[config.mk]
export PLATFORM = asap7
export DESIGN_NAME = rr_mux_arbiter4_flat
export DESIGN_NICKNAME = d
export VERILOG_FILES = /design/src/rtl/rr_mux_arbiter4_if.sv /design/src/rtl/rr_mux_arbiter4.sv /design/src/flat_wrapper.sv
export SDC_FILE = /design/constraint.sdc
export NUM_CORES = 1
export LEC_CHECK = 0
export ABC_CLOCK_PERIOD_IN_PS = 150
export BUFFER_PORTS_ARGS = -buffer_cell BUFx2_ASAP7_75t_R
export CAP_MARGIN = 20
export CORE_UTILIZATION = 28
export CORNER = BC
export CTS_CLUSTER_SIZE = 28
export DETAILED_ROUTE_END_ITERATION = 8
export GPL_ROUTABILITY_DRIVEN = 0
export SLEW_MARGIN = 20
export SYNTH_ARGS = -nofsm -noshare
export SYNTH_HDL_FRONTEND = slang
export SYNTH_SLANG_ARGS = --single-unit
[constraint.sdc]
# times in ps, capacitances in fF
create_clock -name clk -period 150 [get_ports clk]
set_input_delay 30 -clock clk [delete_from_list [all_inputs] [get_ports clk]]
set_output_delay 30 -clock clk [all_outputs]
set_load 10 [all_outputs]
[src/rtl/rr_mux_arbiter4_if.sv]
// Bus bundle for rr_mux_arbiter4: request/data inputs from four sources and the arbitrated grant/select/data outputs.
// When ARB_LOCK_EN is defined the bundle also carries the tenure lock input.
interface rr_mux_arbiter4_if #(
    parameter int DW = 2
);
    logic [3:0]    req;
    logic [DW-1:0] d0;
    logic [DW-1:0] d1;
    logic [DW-1:0] d2;
    logic [DW-1:0] d3;
    logic [3:0]    gnt;
    logic [1:0]    sel;
    logic [DW-1:0] mux_out;
    logic          out_valid;

`ifdef ARB_LOCK_EN
    logic          lock;

    modport master (
        output req, d0, d1, d2, d3, lock,
        input  gnt, sel, mux_out, out_valid
    );

    modport slave (
        input  req, d0, d1, d2, d3, lock,
        output gnt, sel, mux_out, out_valid
    );
`else
    modport master (
        output req, d0, d1, d2, d3,
        input  gnt, sel, mux_out, out_valid
    );

    modport slave (
        input  req, d0, d1, d2, d3,
        output gnt, sel, mux_out, out_valid
    );
`endif
endinterface

[src/rtl/rr_mux_arbiter4.sv]
// Round-robin arbiter for four requesters driving a registered 4:1 data mux with a bounded tenure (MAX_HOLD).
// Optional macro ARB_LOCK_EN adds a lock input that suspends the tenure limit while asserted.
module rr_mux_arbiter4 #(
    parameter int DW       = 2,
    parameter int MAX_HOLD = 4
) (
    input  logic                 clk,
    input  logic                 rst_n,
    rr_mux_arbiter4_if.slave     bus
);

    typedef enum logic [1:0] {
        IDLE  = 2'b00,
        GRANT = 2'b01
    } state_t;

    localparam logic [3:0] HOLD_MAX = 4'(MAX_HOLD);

    state_t        state_q, state_d;
    logic [3:0]    gnt_q, gnt_d;
    logic [1:0]    sel_q, sel_d;
    logic [1:0]    last_q, last_d;
    logic [3:0]    hold_q, hold_d;
    logic [DW-1:0] mux_q, mux_d;
    logic          valid_q, valid_d;

    logic          win_found;
    logic [1:0]    win_idx;
    logic [DW-1:0] d_cur;
    logic          lock_on;
    logic          release_now;

`ifdef ARB_LOCK_EN
    assign lock_on = bus.lock;
`else
    assign lock_on = 1'b0;
`endif

    // Scan from the farthest position down to last+1 so the nearest set request overwrites;
    // k=4 wraps onto last itself, making the previous owner the final candidate.
    always_comb begin
        logic [1:0] cand;
        // NOTE: every combinational output gets a default before any branch, so no latch is inferred.
        cand      = '0;
        win_found = 1'b0;
        win_idx   = last_q;
        for (int k = 4; k >= 1; k--) begin
            cand = last_q + 2'(k);
            if (bus.req[cand]) begin
                win_found = 1'b1;
                win_idx   = cand;
            end
        end
    end

    always_comb begin
        d_cur = bus.d0;
        case (sel_q)
            2'd0: d_cur = bus.d0;
            2'd1: d_cur = bus.d1;
            2'd2: d_cur = bus.d2;
            2'd3: d_cur = bus.d3;
            default: d_cur = bus.d0;
        endcase
    end

    always_comb begin
        state_d     = state_q;
        gnt_d       = gnt_q;
        sel_d       = sel_q;
        last_d      = last_q;
        hold_d      = hold_q;
        mux_d       = mux_q;
        valid_d     = |gnt_q;
        release_now = 1'b0;

        // The current grantee's data is captured on every edge it holds the grant, including the releasing one.
        if (|gnt_q) begin
            mux_d = d_cur;
        end

        case (state_q)
            IDLE: begin
                if (win_found) begin
                    state_d = GRANT;
                    gnt_d   = 4'b0001 << win_idx;
                    sel_d   = win_idx;
                    last_d  = win_idx;
                    hold_d  = 4'd1;
                end
            end

            GRANT: begin
                release_now = !bus.req[last_q] || ((hold_q >= HOLD_MAX) && !lock_on);
                if (release_now) begin
                    if (win_found) begin
                        gnt_d  = 4'b0001 << win_idx;
                        sel_d  = win_idx;
                        last_d = win_idx;
                        hold_d = 4'd1;
                    end else begin
                        state_d = IDLE;
                        gnt_d   = 4'b0000;
                    end
                end else begin
                    // Under lock the counter parks at the limit so dropping lock releases on the next edge.
                    hold_d = (hold_q >= HOLD_MAX) ? HOLD_MAX : hold_q + 4'd1;
                end
            end

            default: begin
                state_d = IDLE;
                gnt_d   = 4'b0000;
            end
        endcase
    end

    always_ff @(posedge clk or negedge rst_n) begin
        if (!rst_n) begin
            state_q <= IDLE;
            gnt_q   <= 4'b0000;
            sel_q   <= 2'd0;
            last_q  <= 2'd3;
            hold_q  <= 4'd0;
            mux_q   <= '0;
            valid_q <= 1'b0;
        end else begin
            // NOTE: non-blocking assignments keep every register updating from the pre-edge values.
            state_q <= state_d;
            gnt_q   <= gnt_d;
            sel_q   <= sel_d;
            last_q  <= last_d;
            hold_q  <= hold_d;
            mux_q   <= mux_d;
            valid_q <= valid_d;
        end
    end

    assign bus.gnt       = gnt_q;
    assign bus.sel       = sel_q;
    assign bus.mux_out   = mux_q;
    assign bus.out_valid = valid_q;

endmodule

[src/flat_wrapper.sv]
// flat-port wrapper written by rule: the top's interface ports become plain ports
module rr_mux_arbiter4_flat 
#(
    parameter int DW       = 2,
    parameter int MAX_HOLD = 4
)
  (clk, rst_n, bus_req, bus_d0, bus_d1, bus_d2, bus_d3, bus_gnt, bus_sel, bus_mux_out, bus_out_valid);
  rr_mux_arbiter4_if #(.DW(DW)) bus_i ();
  input  logic clk;
  input  logic rst_n;
  input wire logic [$bits(bus_i.req)-1:0] bus_req;
  input wire logic [$bits(bus_i.d0)-1:0] bus_d0;
  input wire logic [$bits(bus_i.d1)-1:0] bus_d1;
  input wire logic [$bits(bus_i.d2)-1:0] bus_d2;
  input wire logic [$bits(bus_i.d3)-1:0] bus_d3;
  output wire logic [$bits(bus_i.gnt)-1:0] bus_gnt;
  output wire logic [$bits(bus_i.sel)-1:0] bus_sel;
  output wire logic [$bits(bus_i.mux_out)-1:0] bus_mux_out;
  output wire logic [$bits(bus_i.out_valid)-1:0] bus_out_valid;
  assign bus_i.req = bus_req;
  assign bus_i.d0 = bus_d0;
  assign bus_i.d1 = bus_d1;
  assign bus_i.d2 = bus_d2;
  assign bus_i.d3 = bus_d3;
  assign bus_gnt = bus_i.gnt;
  assign bus_sel = bus_i.sel;
  assign bus_mux_out = bus_i.mux_out;
  assign bus_out_valid = bus_i.out_valid;
  rr_mux_arbiter4 #(.DW(DW), .MAX_HOLD(MAX_HOLD)) u_core (.clk(clk), .rst_n(rst_n), .bus(bus_i));
endmodule
==> impl_metrics.toml, run 1 <==
[clock_tree]
ctsRootBufferMaster = "BUFx2_ASAP7_75t_R"
worstSkewPairLatency_ps = 32
tritoncts = "built"
clkSlewWorstSetupHoldPaths_ps = 20
cts_buffer_depth = 2
cts_sink_cnt = 16
cts_made_buffers = 3
htree_levels = 1

[timing]
setup_viol = 11
fmax_ghz = 6.08
final.period_utilization = 1.10
skew_ps = 2.07
worst_pin_slew_ps = 54.3
finalHoldViolations = 0
post-route-min-period_ps = 164
setup_slack_ps = -14.4
hold-worst-slack_ps = 12.2
slew-limit-headroom = 0.830
timing_max_transition_violations_final = 0
grt_setup_unrepaired = "yes"

[worst_hold_path]
timing.hold.worst.class = "in -> async"

[floorplan]
core-area_um2 = 47.0
ios = 23
start_util = 0.294
floorplan.die.height_um = 9.03
die-area_um2 = 81.5
core.rowCount = 25
die_w_um = 9.03

[power]
share_of_total_power_in_sequential_cells = 0.244
internal_power_uw = 692
power.combinational.fraction = 0.671
leakagePower_uw = 0.0102
peakVddDrop_mv = 8.86
power.switching_fraction = 0.448
power-per-cell-area_mw_per_mm2 = 62100
net-switching-power_uw = 563
power.clock.fraction = 0.085

[placed_design]
detailed_place_hpwl_um = 205
cell_area_after_placement_um2 = 19.0
port-buffer-count = 22

[setup_path]
reg2reg_to = "u_core.hold_q[0]$_DFF_PN0_"
reg2reg_setup_slack_ps = -14
cp-end-kind = "register"
arrival_ps = 184
worst_r2r_startpoint = "u_core.last_q[0]$_DFFE_PN1P_"
critical_path.max_fanout = 7
worst-setup-path-type = "reg -> reg"
worstPathRequired_ps = 170
start_kind = "register"
reg2reg_depth = 6

[grt]
grt_start_max_net_pins = 17
global_routing_usage_summed_across_all_routing_layers = 0.0409
grt_first_pass_wirelength_um = 416
grt_pass1_vias = 1028
grt_remaining_overflow = 0

[detailed_routing]
detail_route.vias_per_cell = 5.09
finalWirelength_um = 247
drt.antenna.violating_nets = 0
initialDrtViolationCount = 1
wire_per_inst_um = 1.18
route.detailed.drc = 0
tritonroute_pass_1_iters = 2
vias = 1064

[job]
timing.max_cap.violations = 0

[yosys]
synthesis.instances = 98
cell_area_synth_um2 = 13.8
synth_area_per_cell_um2 = 0.141
synth_sequential_area_ratio = 0.438
synth.ff_latch_count = 16
yosysWarningCount = 1
post_synth_num_cell_types = 24

[layout]
antenna-diode-count = 0
filler_cell_count = 242
syn2layout_area_growth_pct = 46.2
postLayoutCellArea_um2 = 20.2
share_of_layout_cells_above_drive_strength_1 = 0.484
finish.net_count = 174

[run_status]
failed_checks = "setup timing"
run_status = "complete, but fails checks"
-- cell families after synthesis --
logic type	synth area share
other cells	0.00316
compound gates	0.279
buf+inv	0.0695
flops	0.438
simple gates	0.210
-- state kept, by name, indices dropped and copies added (netlist names) --
register              cells
u_core.bus.mux_out        2
u_core.last_q             2
u_core.bus.gnt            4
u_core.bus.sel            2
u_core.bus.out_valid      1
u_core.hold_q             4
u_core.state_q            1
-- timing repair --
action                     CTS  global route
resized for setup            0             4
hold buffers                 0             1
setup endpoints to repair   15            14
pin swaps                    9             6
hold endpoints to repair     0             6
setup buffers                5             2
-- metal layers --
metal  global-route usage  up-vias  wire (um)
M3                 0.0867       52        126
M4                 0.0224       18         18
M5                 0.0174        2         15
M6                      0        0          0
M1                      -      435          -
M7                      0        -          0
M2                 0.0730      557         86
-- layout make-up --
cell class	instances	area, um2	area share
Timing Repair Buffer	44	3.72	0.184
Inverter	17	0.802	0.0397
Sequential cell	16	6.07	0.300
Clock buffer	4	0.394	0.0195
Tap cell	50	1.46	0.0721
Multi-Input combinational cell	62	7.09	0.350
Tie cell	16	0.700	0.0346
-- Yosys cell counts (all sizes together) --
| library cell | count | area share |
|---|---|---|
| AO32 | 1 | 0.0084 |
| BUF | 2 | 0.016 |
| NAND3 | 1 | 0.012 |
| NOR2 | 5 | 0.036 |
| INV | 17 | 0.054 |
| TIEHI | 1 | 0.0032 |
| AOI21 | 8 | 0.067 |
| OA211 | 2 | 0.017 |
| AND4 | 3 | 0.022 |
| AND3 | 4 | 0.025 |
| DFFASRHQN | 16 | 0.44 |
| OR3 | 1 | 0.0063 |
| OR2 | 4 | 0.025 |
| AO211 | 2 | 0.034 |
| OR4 | 1 | 0.0074 |
| AND2 | 5 | 0.032 |
| AO31 | 1 | 0.017 |
| AO22 | 4 | 0.038 |
| AO21 | 3 | 0.019 |
| AOI211 | 1 | 0.013 |
| NAND2 | 7 | 0.044 |
| OA21 | 9 | 0.066 |
-- worst max-delay path by stage --
stage / start / to / slack (ps) / depth (start not counted)
floorplan: u_core.last_q[1]$_DFFE_PN1P_ / u_core.bus.gnt[0]$_DFFE_PN0P_ / -8 / 4
global placement: u_core.last_q[0]$_DFFE_PN1P_ / u_core.bus.gnt[0]$_DFFE_PN0P_ / -10 / 6
detailed placement: u_core.last_q[0]$_DFFE_PN1P_ / u_core.bus.gnt[1]$_DFFE_PN0P_ / -11 / 6
CTS: u_core.last_q[0]$_DFFE_PN1P_ / u_core.hold_q[0]$_DFF_PN0_ / -14 / 6
global route: u_core.last_q[0]$_DFFE_PN1P_ / u_core.bus.gnt[1]$_DFFE_PN0P_ / -18 / 6
finish: u_core.last_q[0]$_DFFE_PN1P_ / u_core.hold_q[0]$_DFF_PN0_ / -14 / 6
-- power by group through the flow --
stage               sequential (uW)  clock [uW]  combinational (uW)
floorplan                       328           0                 622
global placement                331           0                 754
detailed placement              331           0                 759
CTS                             310         110                 816
global route                    310         114                 875
finish                          306         106                 842
-- critical path, cell delays in order, from the launching register on --
cell and delay, ps:
DFFASRHQNx1_ASAP7_75t_R 44, BUFx6f_ASAP7_75t_R 18, AND2x4_ASAP7_75t_R 14, AO211x2_ASAP7_75t_R 21, NAND3x2_ASAP7_75t_R 16, OR2x2_ASAP7_75t_R 21, OA21x2_ASAP7_75t_R 16
-- through the flow --
stage	instances	utilization	total power [uW]	setup TNS, ps	worst slack (ps)
after CTS	206	0.423	1240	-96.2	-13.5
final	209	0.430	1250	-110	-14.4
after global placement	197	0.405	1080	-84.1	-10.5
after detailed placement	197	0.405	1090	-87.0	-10.9
after floorplan	113	-	949	-42.7	-8.38
after global routing	209	0.430	1300	-145	-18.1
-- placed cells by master, fill, tap and decap left out, types with 2 or more instances in the layout --
cell type	n
AO211x2_ASAP7_75t_R	2
AOI21x1_ASAP7_75t_R	8
AND4x1_ASAP7_75t_R	2
OA211x2_ASAP7_75t_R	2
AND2x2_ASAP7_75t_R	3
BUFx3_ASAP7_75t_R	20
TIEHIx1_ASAP7_75t_R	16
AND2x4_ASAP7_75t_R	2
BUFx6f_ASAP7_75t_R	3
AO22x1_ASAP7_75t_R	4
OA21x2_ASAP7_75t_R	9
NOR2x2_ASAP7_75t_R	2
NAND2x1_ASAP7_75t_R	7
DFFASRHQNx1_ASAP7_75t_R	16
AO21x1_ASAP7_75t_R	3
AND3x1_ASAP7_75t_R	4
OR2x2_ASAP7_75t_R	4
BUFx2_ASAP7_75t_R	24
INVx1_ASAP7_75t_R	15
INVx3_ASAP7_75t_R	2
NOR2x1_ASAP7_75t_R	3
Note: power is estimated with default switching activity, not from simulation.
==> run 2, diff against run 1 <==
Settings changed: CORE_UTILIZATION 28 to 40, PLACE_DENSITY set to 0.65, SKIP_CTS_REPAIR_TIMING set to 1.
==> run 2 against run 1 <==
The flow still finishes with violations (setup timing). Wire length shrank 0.81%. Final area shrank 1.7%. Sequential cell count is the same. Critical path depth is the same. Clock power is essentially flat. Clock skew grew 0.13 ps. Largest cell class unchanged. Register-to-register slack is essentially flat. Sequential share of layout area grew 0.51 points. First-iteration DRC count grew to 8.0 times the previous value. Critical path type unchanged. Global-route usage grew 0.99 points. Worst hold slack lost 0.66 ps. Cell count shrank 4.3%.
==> impl_metrics.toml, run 2 (same netlist as run 1, synthesis figures left out) <==
[detailed_routing]
detail_route.vias_per_cell = 5.33
initialDrtViolationCount = 8
drt.antenna.violating_nets = 0
routed-wl-m3_um = 122
vias = 1065
route.detailed.drc = 0
tritonroute_pass_1_iters = 2
wire_per_inst_um = 1.23
finalWirelength_um = 245
m4WireLength_um = 15
m2Wirelength_um = 87

[setup_path]
arrival_ps = 184
critical_path.slowest_cell = "DFFASRHQNx1_ASAP7_75t_R"
critical_path.max_fanout = 8
reg2reg_to = "u_core.bus.gnt[1]$_DFFE_PN0P_"
reg2reg_depth = 6
start_kind = "register"
critical_path.max_stage_delay_ps = 44
worst-setup-path-type = "reg -> reg"
worstPathRequired_ps = 169
crit_chain = "BUFx6f, AND2x4, AO211x2, AO31x2, AOI21x1, AO32x1"
worst_r2r_startpoint = "u_core.last_q[0]$_DFFE_PN1P_"
cp-end-kind = "register"
reg2reg_setup_slack_ps = -15

[worst_hold_path]
timing.hold.worst.class = "in -> async"

[layout]
multi_input_comb_area_um2 = 7.04
filler_cell_count = 181
syn2layout_area_growth_pct = 43.7
highest_count_cells_in_the_layout_ignoring_fill_and_taps = "22 x BUFx2_ASAP7_75t_R, 21 x BUFx3_ASAP7_75t_R, 16 x DFFASRHQNx1_ASAP7_75t_R, 16 x TIEHIx1_ASAP7_75t_R, 15 x INVx1_ASAP7_75t_R"
antenna-diode-count = 0
sequential_cell_area_um2 = 6.07
layout.cells.most_common = "BUFx2_ASAP7_75t_R"
finish.net_count = 173
stdcell_count = 200
share_of_layout_cells_above_drive_strength_1 = 0.481

[floorplan]
core-area_um2 = 33.1
die_w_um = 7.88
start_util = 0.418
die-area_um2 = 62.1
ios = 23
core.rowCount = 21
floorplan.die.height_um = 7.88

[power]
peakVddDrop_mv = 31.2
leakagePower_uw = 0.0101
power.switching_fraction = 0.447
net-switching-power_uw = 560
power.clock.fraction = 0.087
power.combinational.fraction = 0.661
power-per-cell-area_mw_per_mm2 = 63100
share_of_total_power_in_sequential_cells = 0.252
internal_power_uw = 694

[timing]
fmax_ghz = 6.08
setup_slack_ps = -14.6
post-route-min-period_ps = 165
grt_setup_unrepaired = "yes"
final.setup.tns_ps = -107
setup_viol = 11
final.period_utilization = 1.10
worst_pin_slew_ps = 54.3
skew_ps = 2.20
slew-limit-headroom = 0.830
finalHoldViolations = 0
timing_max_transition_violations_final = 0

[clock_tree]
cts_buffer_depth = 2
clkSlewWorstSetupHoldPaths_ps = 21
cts_sink_cnt = 16
tritoncts = "built"
worstSkewPairLatency_ps = 32
ctsRootBufferMaster = "BUFx2_ASAP7_75t_R"
htree_levels = 1
cts_made_buffers = 3

[grt]
grt_start_max_net_pins = 17
grt_pass1_vias = 1029
grt_remaining_overflow = 0
global_routing_usage_summed_across_all_routing_layers = 0.0508
grt_first_pass_wirelength_um = 397

[run_status]
failed_checks = "setup timing"
run_status = "complete, but fails checks"

[job]
timing.max_cap.violations = 0

[placed_design]
dp.cells = 189
port-buffer-count = 22
detailed_place_hpwl_um = 206
-- run 2: power by group through the flow --
stage,Sequential (uW),Combinational [uW],Clock (uW)
after floorplan,328,622,0
after global placement,332,751,0
after detailed placement,333,755,0
after CTS,328,757,110
after global routing,319,861,114
final,316,830,109
-- run 2: final cells by class --
| type | instances | share of cell area |
|---|---|---|
| Tap cell | 42 | 0.0616 |
| Timing Repair Buffer | 43 | 0.184 |
| Multi-Input combinational cell | 62 | 0.354 |
| Tie cell | 16 | 0.0352 |
| Clock buffer | 4 | 0.0198 |
| Sequential cell | 16 | 0.305 |
| Inverter | 17 | 0.0403 |
-- run 2: through the flow --
step / setup WS, ps / instance area (um2) / hold slack (ps) / utilization / total power [uW]
after global placement: -11.4 / 18.7 / 35.9 / 0.567 / 1080
after floorplan: -8.38 / 14.8 / 4.21 / - / 949
after detailed placement: -12.1 / 18.7 / 36.3 / 0.567 / 1090
final: -14.6 / 19.9 / 11.5 / 0.601 / 1250
after global routing: -17.9 / 19.9 / 11.6 / 0.601 / 1300
after CTS: -15.5 / 19.1 / 0.986 / 0.579 / 1190
-- run 2: per-layer routing --
layer | GRT usage | vias up | part of all wire
M1 | - | 433 | -
M2 | 0.0997 | 571 | 0.36
M3 | 0.111 | 43 | 0.50
M4 | 0.0139 | 18 | 0.061
M5 | 0.0231 | 0 | 0.078
M6 | 0 | 0 | 0
M7 | 0 | - | 0
-- run 2: how the worst max path moves through the flow --
stage	to	start	slack [ps]
6_report	u_core.bus.gnt[1]$_DFFE_PN0P_	u_core.last_q[0]$_DFFE_PN1P_	-15
5_1_grt	u_core.bus.gnt[1]$_DFFE_PN0P_	u_core.last_q[0]$_DFFE_PN1P_	-18
4_1_cts	u_core.bus.gnt[1]$_DFFE_PN0P_	u_core.last_q[0]$_DFFE_PN1P_	-15
3_5_place_dp	u_core.bus.gnt[0]$_DFFE_PN0P_	u_core.last_q[0]$_DFFE_PN1P_	-12
3_3_place_gp	u_core.bus.gnt[0]$_DFFE_PN0P_	u_core.last_q[0]$_DFFE_PN1P_	-11
2_1_floorplan	u_core.bus.gnt[0]$_DFFE_PN0P_	u_core.last_q[1]$_DFFE_PN1P_	-8
-- run 2: critical path: cells and delay by family (launching register included) --
kind | cells | cell delay, ps
AO/OA/AOI/OAI | 4 | 75
buffers and inverters | 1 | 18
flip-flops | 1 | 44
AND/OR/NAND/NOR | 1 | 14
==> run 3, diff against run 2 <==
Settings changed: ABC_CLOCK_PERIOD_IN_PS 150 to 175, CORE_UTILIZATION 40 to 50, PLACE_DENSITY 0.65 to 0.75.
Clock period 150 ps to 175 ps, I/O delays scaled along.
==> run 3 against run 2 <==
The flow now finishes without violations. Largest cell class unchanged. Largest power group unchanged. Critical path type unchanged. Cell count fell by 10%. Critical endpoint is now u_core.hold_q[0]$_DFF_PN0_. Worst setup slack improved by 20 ps. Sequential cell count did not move. Die area fell by 15%. Register-to-register slack improved by 20 ps. Utilization rose by 7.6 points.
==> impl_metrics.toml, run 3 (same netlist as run 1, synthesis figures left out) <==
[detailed_routing]
m2Wirelength_um = 76
detail_route.vias_per_cell = 5.50
wire_per_inst_um = 1.39
routed-wl-m3_um = 138
route.detailed.drc = 0
m4WireLength_um = 22
vias = 990
tritonroute_pass_1_iters = 2
initialDrtViolationCount = 21
drt.antenna.violating_nets = 0
finalWirelength_um = 250

[setup_path]
setup.worst_path.start = "u_core.last_q[0]$_DFFE_PN1P_"
critical_path.max_stage_delay_ps = 44
worst_r2r_startpoint = "u_core.last_q[0]$_DFFE_PN1P_"
reg2reg_setup_slack_ps = 5
worst-setup-path-type = "reg -> reg"
start_kind = "register"
reg2reg_depth = 6
critical_path.slowest_cell = "DFFASRHQNx1_ASAP7_75t_R"
arrival_ps = 189
worstPathRequired_ps = 194
cp-end-kind = "register"
reg2reg_to = "u_core.hold_q[0]$_DFF_PN0_"
critical_path.max_fanout = 7
crit_chain = "BUFx6f, AND2x2, AO211x2, NAND3x2, OR2x2, OA21x2"

[clock_tree]
cts_sink_cnt = 16
worstSkewPairLatency_ps = 32
htree_levels = 1
ctsRootBufferMaster = "BUFx2_ASAP7_75t_R"
cts_buffer_depth = 2
tritoncts = "built"
clkSlewWorstSetupHoldPaths_ps = 20
cts_made_buffers = 3

[grt]
global_routing_usage_summed_across_all_routing_layers = 0.0607
grt_start_max_net_pins = 17
grt_remaining_overflow = 0
grt_first_pass_wirelength_um = 402
grt_pass1_vias = 998

[timing]
post-route-min-period_ps = 170
timing_max_transition_violations_final = 0
worst_pin_slew_ps = 53.2
finalHoldViolations = 0
slew-limit-headroom = 0.834
fmax_ghz = 5.89
hold-worst-slack_ps = 5.35
skew_ps = 2.22
final.period_utilization = 0.970
setup_viol = 0
grt_setup_unrepaired = "no"

[layout]
finish.net_count = 157
share_of_layout_cells_above_drive_strength_1 = 0.394
postLayoutCellArea_um2 = 18.0
antenna-diode-count = 0
final_core_util = 0.677
layout.cells.most_common = "BUFx2_ASAP7_75t_R"
filler_cell_count = 140
highest_count_cells_in_the_layout_ignoring_fill_and_taps = "25 x BUFx2_ASAP7_75t_R, 17 x INVx1_ASAP7_75t_R, 16 x DFFASRHQNx1_ASAP7_75t_R, 16 x TIEHIx1_ASAP7_75t_R, 9 x OA21x2_ASAP7_75t_R"
syn2layout_area_growth_pct = 30.1

[worst_hold_path]
timing.hold.worst.class = "in -> async"

[floorplan]
core.rowCount = 19
floorplan.die.height_um = 7.26
die_w_um = 7.26
core-area_um2 = 26.6
start_util = 0.520
die-area_um2 = 52.7
ios = 23

[power]
power-per-cell-area_mw_per_mm2 = 55300
leakagePower_uw = 0.00829
peakVddDrop_mv = 25.0

[placed_design]
detailed_place_hpwl_um = 200
port-buffer-count = 22
cell_area_after_placement_um2 = 17.3

[run_status]
run_status = "complete, no violations"

[job]
timing.max_cap.violations = 0
-- run 3: routing by layer --
| layer | part of all wire | GRT usage | vias up |
|---|---|---|---|
| M7 | 0 | 0 | - |
| M6 | 0 | 0 | 0 |
| M5 | 0.048 | 0.0233 | 0 |
| M4 | 0.088 | 0.0236 | 19 |
| M3 | 0.55 | 0.137 | 45 |
| M2 | 0.30 | 0.111 | 524 |
| M1 | - | - | 402 |
-- run 3: how the worst max path moves through the flow --
| stage | slack [ps] | to |
|---|---|---|
| after floorplan | 5 | u_core.bus.mux_out[0]$_DFFE_PN0P_ |
| after CTS | -7 | u_core.hold_q[0]$_DFF_PN0_ |
| after global routing | 2 | u_core.hold_q[0]$_DFF_PN0_ |
| after detailed placement | -1 | u_core.hold_q[0]$_DFF_PN0_ |
| after global placement | 1 | u_core.hold_q[0]$_DFF_PN0_ |
| final | 5 | u_core.hold_q[0]$_DFF_PN0_ |
-- run 3: worst max-delay path: cells and delay by family, from the launching register on --
| kind | cells | cell delay (ps) |
|---|---|---|
| flops | 1 | 44 |
| simple gates | 3 | 55 |
| compound gates | 2 | 38 |
| buf+inv | 1 | 18 |
-- run 3: metrics by stage --
step                      std cells  worst slack [ps]  power [uW]  TNS [ps]
after floorplan                 113              4.83         791         0
after global placement          175              1.20         876         0
after detailed placement        175             -1.33         885     -1.33
after CTS                       179             -7.04         976     -8.58
after global routing            180              2.42        1030         0
final                           180              5.31         997         0
-- run 3: power by group --
part	leakage (uW)	total, uW	switching [uW]	internal, uW
logic	0.00613	628	371	256
clock network	0.000283	91.3	42.5	48.8
registers	0.00188	278	53.7	224
total	0.00829	997	467	529
-- run 3: final cells by class --
cell class,instances,area [um2],area share
multi-input combinational,62,6.90,0.383
inverter,17,0.744,0.0413
tap,38,1.11,0.0615
clock buffer,4,0.394,0.0219
sequential,16,6.07,0.337
tie,16,0.700,0.0389
timing repair buffer,27,2.10,0.117
